File: config.mk
export PLATFORM = ihp-sg13g2
export DESIGN_NAME = seg7_scan_mux
export DESIGN_NICKNAME = d
export VERILOG_FILES = /design/src/rtl/seg7_scan_mux.sv
export SDC_FILE = /design/constraint.sdc
export NUM_CORES = 1
export LEC_CHECK = 0
export BUFFER_PORTS_ARGS = -buffer_cell sg13g2_buf_2
export CAP_MARGIN = 20
export CORE_MARGIN = 24
export CORE_UTILIZATION = 38
export CTS_BUF_LIST = sg13g2_buf_16
export DETAILED_ROUTE_END_ITERATION = 10
export PLACE_DENSITY_LB_ADDON = 0.25
export SLEW_MARGIN = 10
export SYNTH_ARGS = -nofsm -noshare
export SYNTH_HDL_FRONTEND = slang
export SYNTH_SLANG_ARGS = --single-unit
File: constraint.sdc
create_clock -name clk_sys -period 2 [get_ports clk_sys]
set_clock_uncertainty 0.2 [all_clocks]
set_input_delay 0.2 -clock clk_sys [delete_from_list [all_inputs] [get_ports clk_sys]]
set_output_delay 0.2 -clock clk_sys [all_outputs]
set_load 0.05 [all_outputs]
File: src/rtl/seg7_scan_mux.sv
// N-digit multiplexed seven-segment driver with tear-free shadowed updates,
// per-digit decimal points and optional leading-zero blanking.
module seg7_scan_mux #(
    parameter int unsigned DIGITS      = 4,
    parameter int unsigned REFRESH_DIV = 100000,
    parameter int unsigned ACTIVE_LOW  = 1
) (
    input  logic                  clk_sys,
    input  logic                  rst,
    input  logic                  upd_vld,
    input  logic [4*DIGITS-1:0]   upd_data,
    input  logic [DIGITS-1:0]     upd_dp,
    input  logic                  lz_blank,
    output logic [DIGITS-1:0]     seg_select_out,
    output logic [7:0]            hex_out,
    output logic                  frame_done
);

    localparam int unsigned IDX_W  = (DIGITS > 1) ? $clog2(DIGITS) : 1;
    localparam int unsigned DIV_W  = (REFRESH_DIV > 1) ? $clog2(REFRESH_DIV) : 1;
    localparam int unsigned DATA_W = 4 * DIGITS;

    localparam logic [7:0]        HEX_OFF = (ACTIVE_LOW != 0) ? 8'hFF : 8'h00;
    localparam logic [DIGITS-1:0] SEL_OFF = (ACTIVE_LOW != 0) ? {DIGITS{1'b1}} : '0;

    logic [DIV_W-1:0]  r_div_cnt;
    logic [IDX_W-1:0]  r_idx;
    logic [DATA_W-1:0] r_shad_data;
    logic [DIGITS-1:0] r_shad_dp;
    logic [DATA_W-1:0] r_disp_data;
    logic [DIGITS-1:0] r_disp_dp;
    logic              r_pend;
    logic [DIGITS-1:0] r_sel;
    logic [7:0]        r_hex;
    logic              r_frame_done;

    logic              w_tick;
    logic              w_last;
    logic              w_wrap;
    logic [3:0]        w_nib;
    logic              w_dp;
    logic              w_blank;
    logic [6:0]        w_seg;
    logic [7:0]        w_hex;
    logic [DIGITS-1:0] w_sel;

    function automatic logic [6:0] f_decode(input logic [3:0] nib);
        logic [6:0] seg;
        case (nib)
            4'h0: seg = 7'h3F;
            4'h1: seg = 7'h06;
            4'h2: seg = 7'h5B;
            4'h3: seg = 7'h4F;
            4'h4: seg = 7'h66;
            4'h5: seg = 7'h6D;
            4'h6: seg = 7'h7D;
            4'h7: seg = 7'h07;
            4'h8: seg = 7'h7F;
            4'h9: seg = 7'h6F;
            4'hA: seg = 7'h77;
            4'hB: seg = 7'h7C;
            4'hC: seg = 7'h39;
            4'hD: seg = 7'h5E;
            4'hE: seg = 7'h79;
            default: seg = 7'h71;
        endcase
        return seg;
    endfunction

    assign w_tick = (r_div_cnt == DIV_W'(REFRESH_DIV - 1));
    assign w_last = (r_idx == IDX_W'(DIGITS - 1));
    assign w_wrap = w_tick & w_last;

    // Prescaler and digit index
    always_ff @(posedge clk_sys or posedge rst) begin
        if (rst) begin
            r_div_cnt <= '0;
            r_idx     <= '0;
        end else begin
            r_div_cnt <= w_tick ? '0 : r_div_cnt + DIV_W'(1);
            if (w_tick) begin
                r_idx <= w_last ? '0 : r_idx + IDX_W'(1);
            end
        end
    end

    // Shadow holds new data until the frame boundary so a frame never mixes old and new digits
    always_ff @(posedge clk_sys or posedge rst) begin
        if (rst) begin
            r_shad_data <= '0;
            r_shad_dp   <= '0;
            r_disp_data <= '0;
            r_disp_dp   <= '0;
            r_pend      <= 1'b0;
        end else if (upd_vld) begin
            r_shad_data <= upd_data;
            r_shad_dp   <= upd_dp;
            if (w_wrap) begin
                r_disp_data <= upd_data;
                r_disp_dp   <= upd_dp;
                r_pend      <= 1'b0;
            end else begin
                r_pend      <= 1'b1;
            end
        end else if (w_wrap && r_pend) begin
            r_disp_data <= r_shad_data;
            r_disp_dp   <= r_shad_dp;
            r_pend      <= 1'b0;
        end
    end

    // Select current nibble; a digit is blank when it and every digit to its left are zero
    always_comb begin
        logic hi_zero;
        w_nib   = '0;
        w_dp    = 1'b0;
        w_blank = 1'b0;
        hi_zero = 1'b1;
        for (int k = DIGITS - 1; k >= 0; k--) begin
            hi_zero = hi_zero & (r_disp_data[4*k +: 4] == 4'h0);
            if (r_idx == IDX_W'(k)) begin
                w_nib   = r_disp_data[4*k +: 4];
                w_dp    = r_disp_dp[k];
                w_blank = lz_blank && (k != 0) && hi_zero;
            end
        end
    end

    assign w_seg = w_blank ? 7'h00 : f_decode(w_nib);
    assign w_hex = {w_dp, w_seg};
    assign w_sel = DIGITS'(1) << r_idx;

    always_ff @(posedge clk_sys or posedge rst) begin
        if (rst) begin
            r_sel        <= SEL_OFF;
            r_hex        <= HEX_OFF;
            r_frame_done <= 1'b0;
        end else begin
            r_sel        <= (ACTIVE_LOW != 0) ? ~w_sel : w_sel;
            r_hex        <= (ACTIVE_LOW != 0) ? ~w_hex : w_hex;
            r_frame_done <= w_wrap;
        end
    end

    assign seg_select_out = r_sel;
    assign hex_out        = r_hex;
    assign frame_done     = r_frame_done;

endmodule

# [Yosys cells after proc, flatten, opt, wreduce, memory -nomap -nowiden]
# Memory sizes are Yosys's and may differ from the RTL's.
# Cells that the tools add are included.
[word_totals] ram_bits=0 out_inout_bits=13 mem_bits_ro=112 latchBits=0 ff_bits=73 n_memories=1
[memory_table] name="(no name shown)" depth=16 word_bits=7 rd=1 rd_ports_with_merged_regs=0 wr=0 line_no="49" text="case (nib)"
[classes] div_mod_pow=0 mux=24 reduce_logical=10 bitwise=5 magnitude_cmp=0 addsub=2 eq_ne=5 multipliers=0 n_shift=1
[ops] operator="2-to-1 mux 16 bit" count=3
[ops] operator="2-to-1 mux 4 bit" count=7
[ops] operator="adder 17 x 1 -> 17 bit, second input constant" count=1
[ops] operator="== test 17 bit, second input constant" count=1
[ops] operator="2-to-1 mux 17 bit" count=1
[ops] operator="logical NOT 4 bit" count=3
[ops] operator="2-to-1 mux 1 bit" count=11
[ops] operator="inverter 8 bit" count=1
[ops] operator="2-to-1 mux 7 bit" count=1
[ops] operator="== test 2 bit, second input constant" count=2
[ops] operator="logical AND 1 bit" count=4
[ops] operator="inverter 4 bit" count=1
[ops] operator="left shift 1 x 2 -> 4 bit, first input constant" count=1
[ops] operator="AND 1 bit" count=3
[ops] operator="adder 2 x 1 -> 2 bit, second input constant" count=1
[ops] operator="== test 2 x 1 -> 1 bit, second input constant" count=1
[ops] operator="logical NOT 2 bit" count=1
[ops] operator="2-to-1 mux 2 bit" count=1
[ops] operator="inequality test 2 x 1 -> 1 bit, second input constant" count=1
[ops] operator="AND reduction 2 bit" count=1
[ops] operator="nonzero test 2 bit" count=1

# [Depth between registers and ports, before layout]
# Gate-level depths: netlist (run 1).
[logic_depth] word_depth=8 mapped_depth=6 ltp_nobuf=4

# [Least setup slack after synthesis (run 1)]
# OpenSTA, ideal clock, no wires.
[synth_timing] path_type="reg2reg" startpoint="reg r_div_cnt[7]" endpoint="reg r_disp_data[0]" period_less_slack_ns=1.403 n_path_buf=1 stages_incl_launch_ff=6 slack_ns=0.597 setup_time_ns=0.122 arrival_ns=1.081 cell_sequence="dfrbpq_1 -> nor2b_2 -> nand4_1 -> nor4_2 -> buf_8 -> mux2_1"
[synth_between] elab_chain_cells=5 word_cells_on_any_way=6 classes_between="2 x eq/ne; 1 x bitwise; 3 x reduce/logical"
[synth_lines] element="start: declaration" line_no="26" text="logic [DIV_W-1:0] r_div_cnt;"
[synth_lines] element="start signal: assignment" line_no="80" text="r_div_cnt <= w_tick ? '0 : r_div_cnt + DIV_W'(1);"
[synth_lines] element="== test 17 bit (*)" line_no="70" text="assign w_tick = (r_div_cnt == DIV_W'(REFRESH_DIV - 1));"
[synth_lines] element="AND 1 bit (*)" line_no="72" text="assign w_wrap = w_tick & w_last;"
[synth_lines] element="logical AND 1 bit" line_no="105" text="end else if (w_wrap && r_pend) begin"
[synth_lines] element="nonzero test 2 bit (no source line)"
[synth_lines] element="AND reduction 2 bit (no source line) (*)"
[synth_lines] element="end signal: assignment" line_no="99" text="r_disp_data <= upd_data;"
[synth_lines] element="end signal: assignment" line_no="106" text="r_disp_data <= r_shad_data;"
[synth_lines] element="end: declaration" line_no="30" text="logic [DATA_W-1:0] r_disp_data;"
# Mark *: on every way between the ends. The rest lies on a longest branch, timed or not.
# A chain may end at the register's enable or synchronous reset.

# [Worst setup path in the final report (run 1)]
[layout_timing] startpoint="reg r_idx[0]" endpoint="reg r_hex[5], in the netlist hex_out[5]"
[layout_between] elab_chain_cells=8 word_cells_on_any_way=15 classes_between="3 x eq/ne; 9 x mux; 1 x bitwise; 1 x reduce/logical; 1 x memory"
[layout_lines] element="start: declaration" line_no="27" text="logic [IDX_W-1:0] r_idx;"
[layout_lines] element="start signal: assignment" line_no="82" text="r_idx <= w_last ? '0 : r_idx + IDX_W'(1);"
[layout_lines] element="== test 2 bit" line_no="121" text="if (r_idx == IDX_W'(k)) begin"
[layout_lines] element="2-to-1 mux 4 bit (4 in a row)" line_no="121"
[layout_lines] element="memory (16 x 7 bit)"
[layout_lines] element="2-to-1 mux 7 bit (*)" line_no="129" text="assign w_seg = w_blank ? 7'h00 : f_decode(w_nib);"
[layout_lines] element="inverter 8 bit (*)" line_no="140" text="r_hex <= (ACTIVE_LOW != 0) ? ~w_hex : w_hex;"
[layout_lines] element="end signal: assignment" line_no="140"
[layout_lines] element="end: declaration" line_no="34" text="logic [7:0] r_hex;"
# Marks and branches as above.

==> metrics, run 1 <==
fmax roughly 0.61 GHz; RR Startpoint r_idx[0]; dpl hpwl between 6000 and 7000 microns; IO Port Bufs 36; Buf+Inv Stages, Crit Path 2; most numerous cell on the critical path buf_1; Final Slew Violations 0; flops & latches, synth between 70 and 80; Clock Sinks 73; CTS tree done; Tightest Pin Transition 325 ps; Syn Inst Count approximately 250; cell family with most CP delay buffers and inverters; Max Cap Viol 0; min-delay worst type in -> reg; Post-Syn Nets ~280; Vias 2039; antenna cells 0; RD Place Congestion roughly 0.46; Worst Hold Slack between 8 and 9 ps; Critical Path Slowest Stage Cell mux4_1; Slew headroom between 80 and 90%; pin count of the biggest net entering global routing 17; area of the multi-input gates 2030 sq um; CP max stage delay a little under 300 ps; Layout area overhead 22.9%; startpoint types register; RSZ-0062 raised after global routing false; CTS max path bufs 2; status finished with violations; Main synth FF type dfrbpq_1; register area share after synthesis 61.1%; drt wl/cell roughly 26 microns; critical path capture point type register; Clock Pin Slew Worst Setup and Hold Paths roughly 20 ps; Die ar. around 30000 sq um; Die Wd ~170 microns; WL Metal2 around 4400 microns; TritonCTS Buffers 17; root buf cell buf_16; max-fanout violation count 1; Ys Warns 1; vias per cell about 6; total congestion overflow 0; post-route ant nets 0; Post-Synthesis Cell Area around 6000 sq um; Max VDD drop between 5 and 6 mV; WL Metal4 73 microns; Crit Path Max Fanout 8; first-pass GRT wire length 13900 microns; final hold viol count 0; Netlist cell types 32; Worst setup startpoint r_idx[0]; # H-tree levels 4; Std-Cell Rows 32; vias in the first global route 2287; post-CTS setup buffer count 0; Pre-Repair DR Iteration Count 4; Remaining DRCs 0; final setup vio count 0; Tap Cells 0; DR top layer Metal4; failing checks fanout limit; clock latency on the worst-skew pair 210 ps; wire length on Metal3 a little over 4000 microns; share of post-route cells with drive strength above 1 18.4%; nets 356; Register Area 3580 sq um; min Tclk post-route ~1600 ps; power after layout about 3800 uW; Initial Util roughly two fifths; Core ar. ~15000 sq um; Die Ht between 150 and 200 microns; CP arrival 1500 ps; TNS Setup 0 ps; GRT Util Overall under 10%; Iter 0 DRT Violations 72; post-cts sizing count 0; Avg Cell Area, Syn 23.0 sq um; part of the cycle the worst path needs 81.4%; fill cell count around 830; P per Cell Area between 500 and 600 nW/um^2; P_leak around 0.54 uW; kind of critical path reg -> reg; wirelength, routed 8610 microns; number of I/O pins 37; initial antenna violation count 0; crit-path cells buf_1, mux4_1, buf_1, nand2b_1, a21o_1, a221oi_1; CP required about 1900 ps; hold wc startpoint upd_dp[3]
[stage by stage]
stage,utilization (%),instance area [sq um],instances,setup slack (ps)
after CTS,48.0,7190,337,370
final,48.0,7190,337,371
after global placement,41.7,6250,305,377
after global routing,48.0,7190,337,269
after detailed placement,41.7,6250,305,381
after floorplan,-,5850,254,121
[report_power, final]
part | switching (uW) | internal, uW | total (uW)
Combinational | 43.3 | 49.1 | 92.4
Sequential | 6.30 | 1980 | 1990
Clock | 479 | 1230 | 1710
[synthesized netlist by cell type (2+ instances only)]
library cell	number	area (sq um)
a21oi_1	7	63.5
inv_1	21	114
and2_1	6	54.4
nor2_1	10	72.6
buf_8	2	47.2
a221oi_1	6	87.1
mux4_1	5	191
o21ai_1	7	63.5
nor3_1	5	45.4
buf_2	3	27.2
nor2b_1	4	36.3
or3_1	2	25.4
xnor2_1	10	145
and3_1	3	38.1
nor2_2	3	32.7
nor4_1	5	54.4
buf_1	6	43.5
mux2_1	41	744
nand3_1	3	27.2
xor2_1	7	102
nand4_1	5	54.4
nand2b_1	5	45.4
nand2_1	7	50.8
dfrbpq_1	73	3580
[path summary, 6_finish.rpt]
path	endpoint	depth (start not counted)	slack [ps]
max	hex_out[5]	6	370
min	r_shad_dp[3]	2	9
max reg2reg	hex_out[5]	6	370
min reg2reg	r_div_cnt[3]	1	90
max in group asynchronous	seg_select_out[3]	4	940
min in group asynchronous	r_div_cnt[8]	2	170
[placed cells by master (no fill, tap or decap), types with 2 or more instances in the layout]
cell and count:
a21oi_1 7, a221oi_1 6, and2_1 6, and3_1 3
buf_1 23, buf_16 17, buf_2 40, dfrbpq_1 73
dlygate4sd3_1 8, inv_1 28, mux2_1 41, mux4_1 5
nand2_1 7, nand2b_1 5, nand3_1 3, nand4_1 5
nor2_1 10, nor2_2 3, nor2b_1 4, nor3_1 5
nor4_1 5, o21ai_1 7, or3_1 2, xnor2_1 10
xor2_1 7
[area by class of cell]
cell class,count,area share [%]
Sequential cell,73,49.7
Multi-Input combinational cell,148,28.2
Clock buffer,17,10.7
Timing Repair Buffer,71,9.19
Inverter,21,1.59
Clock inverter,7,0.530
[worst register-to-register path: cells and delay by family (launching register included)]
family	cells	stage delay, ps
compound gates	2	270
buf+inv	2	420
flops	1	170
mux	1	290
simple gates	1	150
[flip-flops by register name, summed over array words and instances, names as in the netlist]
register and cells:
frame_done 1, hex_out 8, r_disp_data 16, r_disp_dp 4, r_div_cnt 17, r_idx 2, r_pend 1, r_shad_data 16
r_shad_dp 4, seg_select_out 4
[kinds of logic (layout without fill, tap and decap cells)]
group                  Yosys count  count (layout)  synth area share, %
multiplexers                    46              46                 16.0
AND/OR/NAND/NOR                 63              63                 10.4
buffers and inverters           33             116                 4.22
XOR/XNOR                        17              17                 4.22
flip-flops                      73              73                 61.1
AO/OA/AOI/OAI                   22              22                 4.06
[metal layers]
| metal | vias to the layer above | global-route usage (%) |
|---|---|---|
| Metal4 | 0 | 0 |
| Metal1 | 1113 | - |
| Metal3 | 28 | 7.40 |
| Metal5 | - | 0 |
| Metal2 | 898 | 10.1 |
[timing repair]
action                                 CTS  global route
setup endpoints to repair                0             0
hold buffers                             8             0
endpoints found under the hold margin    8             0
Power figures use the tool's default switching activity.
==> inputs of run 2 (changes only) <==
Clock period 2 ns to 1.42 ns, I/O delays scaled along.
==> metrics, run 2 (synthesis results as in run 1) <==
CTS max path bufs 2 (unchanged); Psw 745 uW (+41%); Die ar. 29600 sq um (unchanged); setup ws final 75.3 ps (-296 ps); Clk pwr share 44.9% (-0.3 points); total congestion overflow 0 (unchanged); number of I/O pins 37 (unchanged); most frequent cells in the layout 65 x dfrbpq_1, 41 x mux2_1, 41 x buf_2, 40 x buf_1, 27 x inv_1; share of post-route cells with drive strength above 1 21.3% (+2.9 points); power after layout 5370 uW (+41%); Switching Share 13.9% (-0.062 points); wire length on Metal3 4050 microns (-1.1%); Max VDD drop 11.2 mV (+92%); fin util 51.7% (+3.7 points); internal power 4620 uW (+42%); post-route ant nets 0 (unchanged); WL Metal4 148 microns (+100%); Core ar. 15000 sq um (unchanged); kind of critical path reg -> reg; Crit Path Max Fanout 5 (-3); failing checks fanout limit; vias in the first global route 2332 (+2.0%); min Tclk post-route 1340 ps (-284 ps); fmax 0.744 GHz (+21%); Clock Pin Slew Worst Setup and Hold Paths 20 ps (about the same); final setup vio count 0 (unchanged); combinational share of power 2.9% (+0.5 points); Pre-Repair DR Iteration Count 4 (unchanged); wirelength, routed 9170 microns (+6.5%); Initial Util 39.1% (unchanged); Vias 2154 (+5.6%); max-fanout violation count 1 (unchanged); # H-tree levels 4 (unchanged); critical path capture point type register; CTS tree done; status finished with violations; cell area after layout 7740 sq um (+7.6%); Largest Register r_div_cnt; GRT Util Overall 4.46% (+0.17 points); P_leak 0.520 uW (-3.9%); Top Registers r_div_cnt: 17 flops, r_disp_data: 16 flops, r_shad_data: 16 flops; DP Area 6420 sq um (+2.8%); dpl hpwl 6820 microns (+5.1%); Tightest Pin Transition 243 ps (-82.1 ps); vias per cell 5.74 (-5.1%); part of the cycle the worst path needs 94.7% (+13 points); Std-Cell Rows 32 (unchanged); clock latency on the worst-skew pair 210 ps (about the same); min-delay worst type in -> reg; sequential share of power 52.2% (-0.2 points); TritonCTS Buffers 17 (unchanged); WL Metal2 4970 microns (+12%); Clock Sinks 73 (unchanged); final hold viol count 0 (unchanged); initial antenna violation count 0 (unchanged); pin count of the biggest net entering global routing 17 (unchanged); antenna cells 0 (unchanged); P per Cell Area 694 nW/um^2 (+31%); Tap Cells 0 (unchanged); RD Place Congestion 0.468 (+1.9%); CP required 1310 ps (-560 ps); Worst Hold Slack 52.5 ps (+43.9 ps); startpoint types register; CP arrival 1230 ps (-270 ps); Remaining DRCs 0 (unchanged); nets 394 (+11%); max reg flops 17 (unchanged); root buf cell buf_16; Layout area overhead 32.2%; drt wl/cell 24.4 microns (-4.3%); Slew headroom 90.3% (+3.3 points); worst slack, placed 18.1 ps (-362 ps); Iter 0 DRT Violations 127 (+76%); most common cell after layout, fill and taps aside dfrbpq_1; Max Cap Viol 0 (unchanged); Die Ht 172 microns (unchanged); first-pass GRT wire length 14600 microns (+5.0%); IO Port Bufs 36 (unchanged); Die Wd 172 microns (unchanged); Final Slew Violations 0 (unchanged)
run 2: cell count changes in the layout (fill, tap and decap cells not counted), moves of 2 or more:
cell,change
dlygate4sd3_1,+14
buf_4,+2
dfrbpq_1,-8
buf_16,+2
buf_1,+17
dfrbpq_2,+8
buf_8,+2
run 2: power groups by stage:
stage | Combinational, uW | Sequential [uW] | Clock [uW]
3_3_place_gp | 118 | 2820 | 0
3_5_place_dp | 119 | 2820 | 0
5_1_grt | 171 | 2800 | 2530
2_1_floorplan | 68.9 | 2820 | 0
4_1_cts | 157 | 2800 | 2460
6_report | 153 | 2800 | 2410
run 2: area by class of cell:
| class | count | area [sq um] |
|---|---|---|
| Sequential cell | 73 | 3590 |
| Multi-Input combinational cell | 148 | 2030 |
| Clock inverter | 7 | 38.1 |
| Inverter | 21 | 116 |
| Fill cell | 795 | 7240 |
| Timing Repair Buffer | 109 | 1190 |
| Clock buffer | 17 | 771 |
run 2: per-stage QoR:
| step | std cells | setup TNS [ps] |
|---|---|---|
| floorplan | 254 | 0 |
| global placement | 318 | 0 |
| detailed placement | 318 | 0 |
| CTS | 364 | 0 |
| global route | 375 | -25.0 |
| finish | 375 | 0 |
run 2: worst max-delay path: stages, from the launching register on:
cell	delay (ps)
dfrbpq_2	180
and4_2	220
nand2_2	80
nor4_2	180
buf_8	130
buf_2	90
mux2_1	150
run 2: metal layers:
metal	GRT usage (%)	up-vias	share of wire [%]
Metal2	11.1	943	54
Metal1	-	1188	-
Metal3	7.20	23	44
Metal5	0	-	0
Metal4	0	0	1.6
run 2: final timing paths:
path | startpoint | endpoint | slack (ps) | depth (start not counted)
worst max-delay path | r_div_cnt[3] | r_disp_dp[3] | 80 | 6
worst min-delay path | lz_blank | hex_out[4] | 50 | 3
worst max register to register | r_div_cnt[3] | r_disp_dp[3] | 80 | 6
worst min register to register | r_idx[1] | seg_select_out[0] | 70 | 1
max in group asynchronous | rst | r_shad_data[13] | 200 | 5
min in group asynchronous | rst | r_disp_data[5] | 380 | 3
run 2: what timing repair did:
item,in CTS,in global routing
cloned,0,0
setup buffers,0,11
endpoints found under the hold margin,24,0
hold buffers,22,0
gates resized for setup,1,12
pin swaps,0,3
endpoints found under the setup margin,1,25
==> inputs of run 3 (changes only) <==
Settings changed: CTS_BUF_LIST sg13g2_buf_16 to sg13g2_buf_8.
==> metrics, run 3 (synthesis results as in run 1) <==
Vias 2116 (-1.8%); initial antenna violation count 0 (unchanged); status finished with violations; Tightest Pin Transition 242 ps (-0.960 ps); Std-Cell Rows 32 (unchanged); pin count of the biggest net entering global routing 17 (unchanged); min Tclk post-route 1340 ps (-0.566 ps); crit-path cells buf_8, mux4_1, xnor2_1, mux2_1, a221oi_1; Initial Util 39.1% (unchanged); Layout area overhead 25.6%; max reg flops 17 (unchanged); min-delay worst type in -> reg; Critical Path Slowest Stage Cell mux4_1; post-route ant nets 0 (unchanged); DR top layer Metal4; Tap Cells 0 (unchanged); number of I/O pins 37 (unchanged); Clock Sinks 73 (unchanged); CP arrival 1220 ps (about the same); cell area after layout 7350 sq um (-5.0%); Iter 0 DRT Violations 140 (+10%); most frequent cells in the layout 65 x dfrbpq_1, 42 x buf_2, 41 x mux2_1, 39 x buf_1, 27 x inv_1; max-fanout violation count 1 (unchanged); Register Area 3590 sq um (unchanged); root buf cell buf_8; P per Cell Area 596 nW/um^2 (-14%); area of the multi-input gates 2030 sq um (unchanged); most common cell after layout, fill and taps aside dfrbpq_1; CP required 1300 ps (about the same); worst slack, placed 18.1 ps (unchanged); Max VDD drop 8.21 mV (-27%); RD Place Congestion 0.468 (unchanged); dpl hpwl 6820 microns (unchanged); vias per cell 5.64 (-1.8%); part of the cycle the worst path needs 94.7% (about the same); fill cell count 836 (+5.2%); Core ar. 15000 sq um (unchanged); WL Metal4 47 microns (-68%); Top Registers r_div_cnt: 17 flops, r_disp_data: 16 flops, r_shad_data: 16 flops; Die ar. 29600 sq um (unchanged); setup ws final 75.9 ps (+0.566 ps); DP Area 6420 sq um (unchanged); P_leak 0.529 uW (+1.8%); startpoint types register; IO Port Bufs 36 (unchanged); Die Wd 172 microns (unchanged); Final Slew Violations 0 (unchanged); CTS max path bufs 2 (unchanged); CTS tree done; Max Cap Viol 0 (unchanged); power after layout 4380 uW (-18%); vias in the first global route 2312 (-0.86%); fmax 0.744 GHz (about the same); WL Metal2 5220 microns (+5.0%); total congestion overflow 0 (unchanged); Pre-Repair DR Iteration Count 4 (unchanged); Remaining DRCs 0 (unchanged); Clock Pin Slew Worst Setup and Hold Paths 30 ps (about the same); antenna cells 0 (unchanged); Die Ht 172 microns (unchanged); RSZ-0062 raised after global routing true; nets 394 (unchanged); final setup vio count 0 (unchanged); final hold viol count 0 (unchanged); clock latency on the worst-skew pair 230 ps (+20 ps); Slew headroom 90.3% (about the same); TNS Setup 0 ps (unchanged); Crit Path Max Fanout 7 (+2); GRT Util Overall 4.56% (+0.10 points); wirelength, routed 9300 microns (+1.4%); # H-tree levels 4 (unchanged); Largest Register r_div_cnt; hold path cells 3 (unchanged); drt wl/cell 24.8 microns (+1.4%); TritonCTS Buffers 17 (unchanged); failing checks fanout limit; kind of critical path reg -> reg; first-pass GRT wire length 14700 microns (+0.54%); critical path capture point type register; CP max stage delay 300 ps (+80 ps); wire length on Metal3 4030 microns (-0.52%); Reg2Reg Depth 5 (-1); share of post-route cells with drive strength above 1 21.6% (+0.27 points)
[run 3: cell types whose count changed in the layout (fill, tap and decap cells not counted)]
| cell | before | now |
|---|---|---|
| buf_16 | 19 | 1 |
| buf_1 | 40 | 39 |
| buf_2 | 41 | 42 |
| buf_8 | 2 | 20 |
[run 3: worst paths after layout]
path                                from  slack (ps)                 to
min in group asynchronous            rst         360     r_disp_data[5]
worst max register to register  r_idx[1]          80         hex_out[0]
worst min register to register  r_idx[1]          80  seg_select_out[0]
worst min-delay path            lz_blank          40         hex_out[4]
worst max-delay path            r_idx[1]          80         hex_out[0]
max in group asynchronous            rst         220    r_shad_data[13]
[run 3: through the flow]
step	hold WS (ps)	utilization, %	cells
2_1_floorplan	59.0	-	254
3_3_place_gp	72.2	42.9	318
3_5_place_dp	73.6	42.9	318
4_1_cts	28.2	48.2	364
5_1_grt	25.9	49.1	375
6_report	36.4	49.1	375
[run 3: layout make-up]
type                       instances  share of cell area (%)
clock buffer                      17                    5.46
clock inverter                     7                   0.519
inverter                          21                    1.58
multi-input combinational        148                    27.7
sequential                        73                    48.9
timing repair buffer             109                    15.9
[run 3: repair_timing]
action                                  4_1_cts  5_1_grt
hold buffers                                 22        0
endpoints found under the setup margin        0       26
setup buffers                                 0       11
hold endpoints to repair                     26        0
resized for setup                             0       14
[run 3: critical path: cells and delay by family (launching register included)]
kind / cells / cell delay (ps)
muxes: 2 / 420
DFF: 1 / 200
buffers and inverters: 1 / 90
xor gates and xnor gates: 1 / 120
AOI/OAI and AO/OA: 1 / 150
[run 3: report_power, final]
group / switching (uW) / internal, uW / total (uW)
registers: 9.08 / 2790 / 2800
clock network: 544 / 884 / 1430
logic: 63.8 / 90.2 / 154
[run 3: routing by layer]
layer	vias to the layer above	track usage, %
Metal1	1190	-
Metal2	913	11.4
Metal3	13	7.26
Metal4	0	0
Metal5	-	0
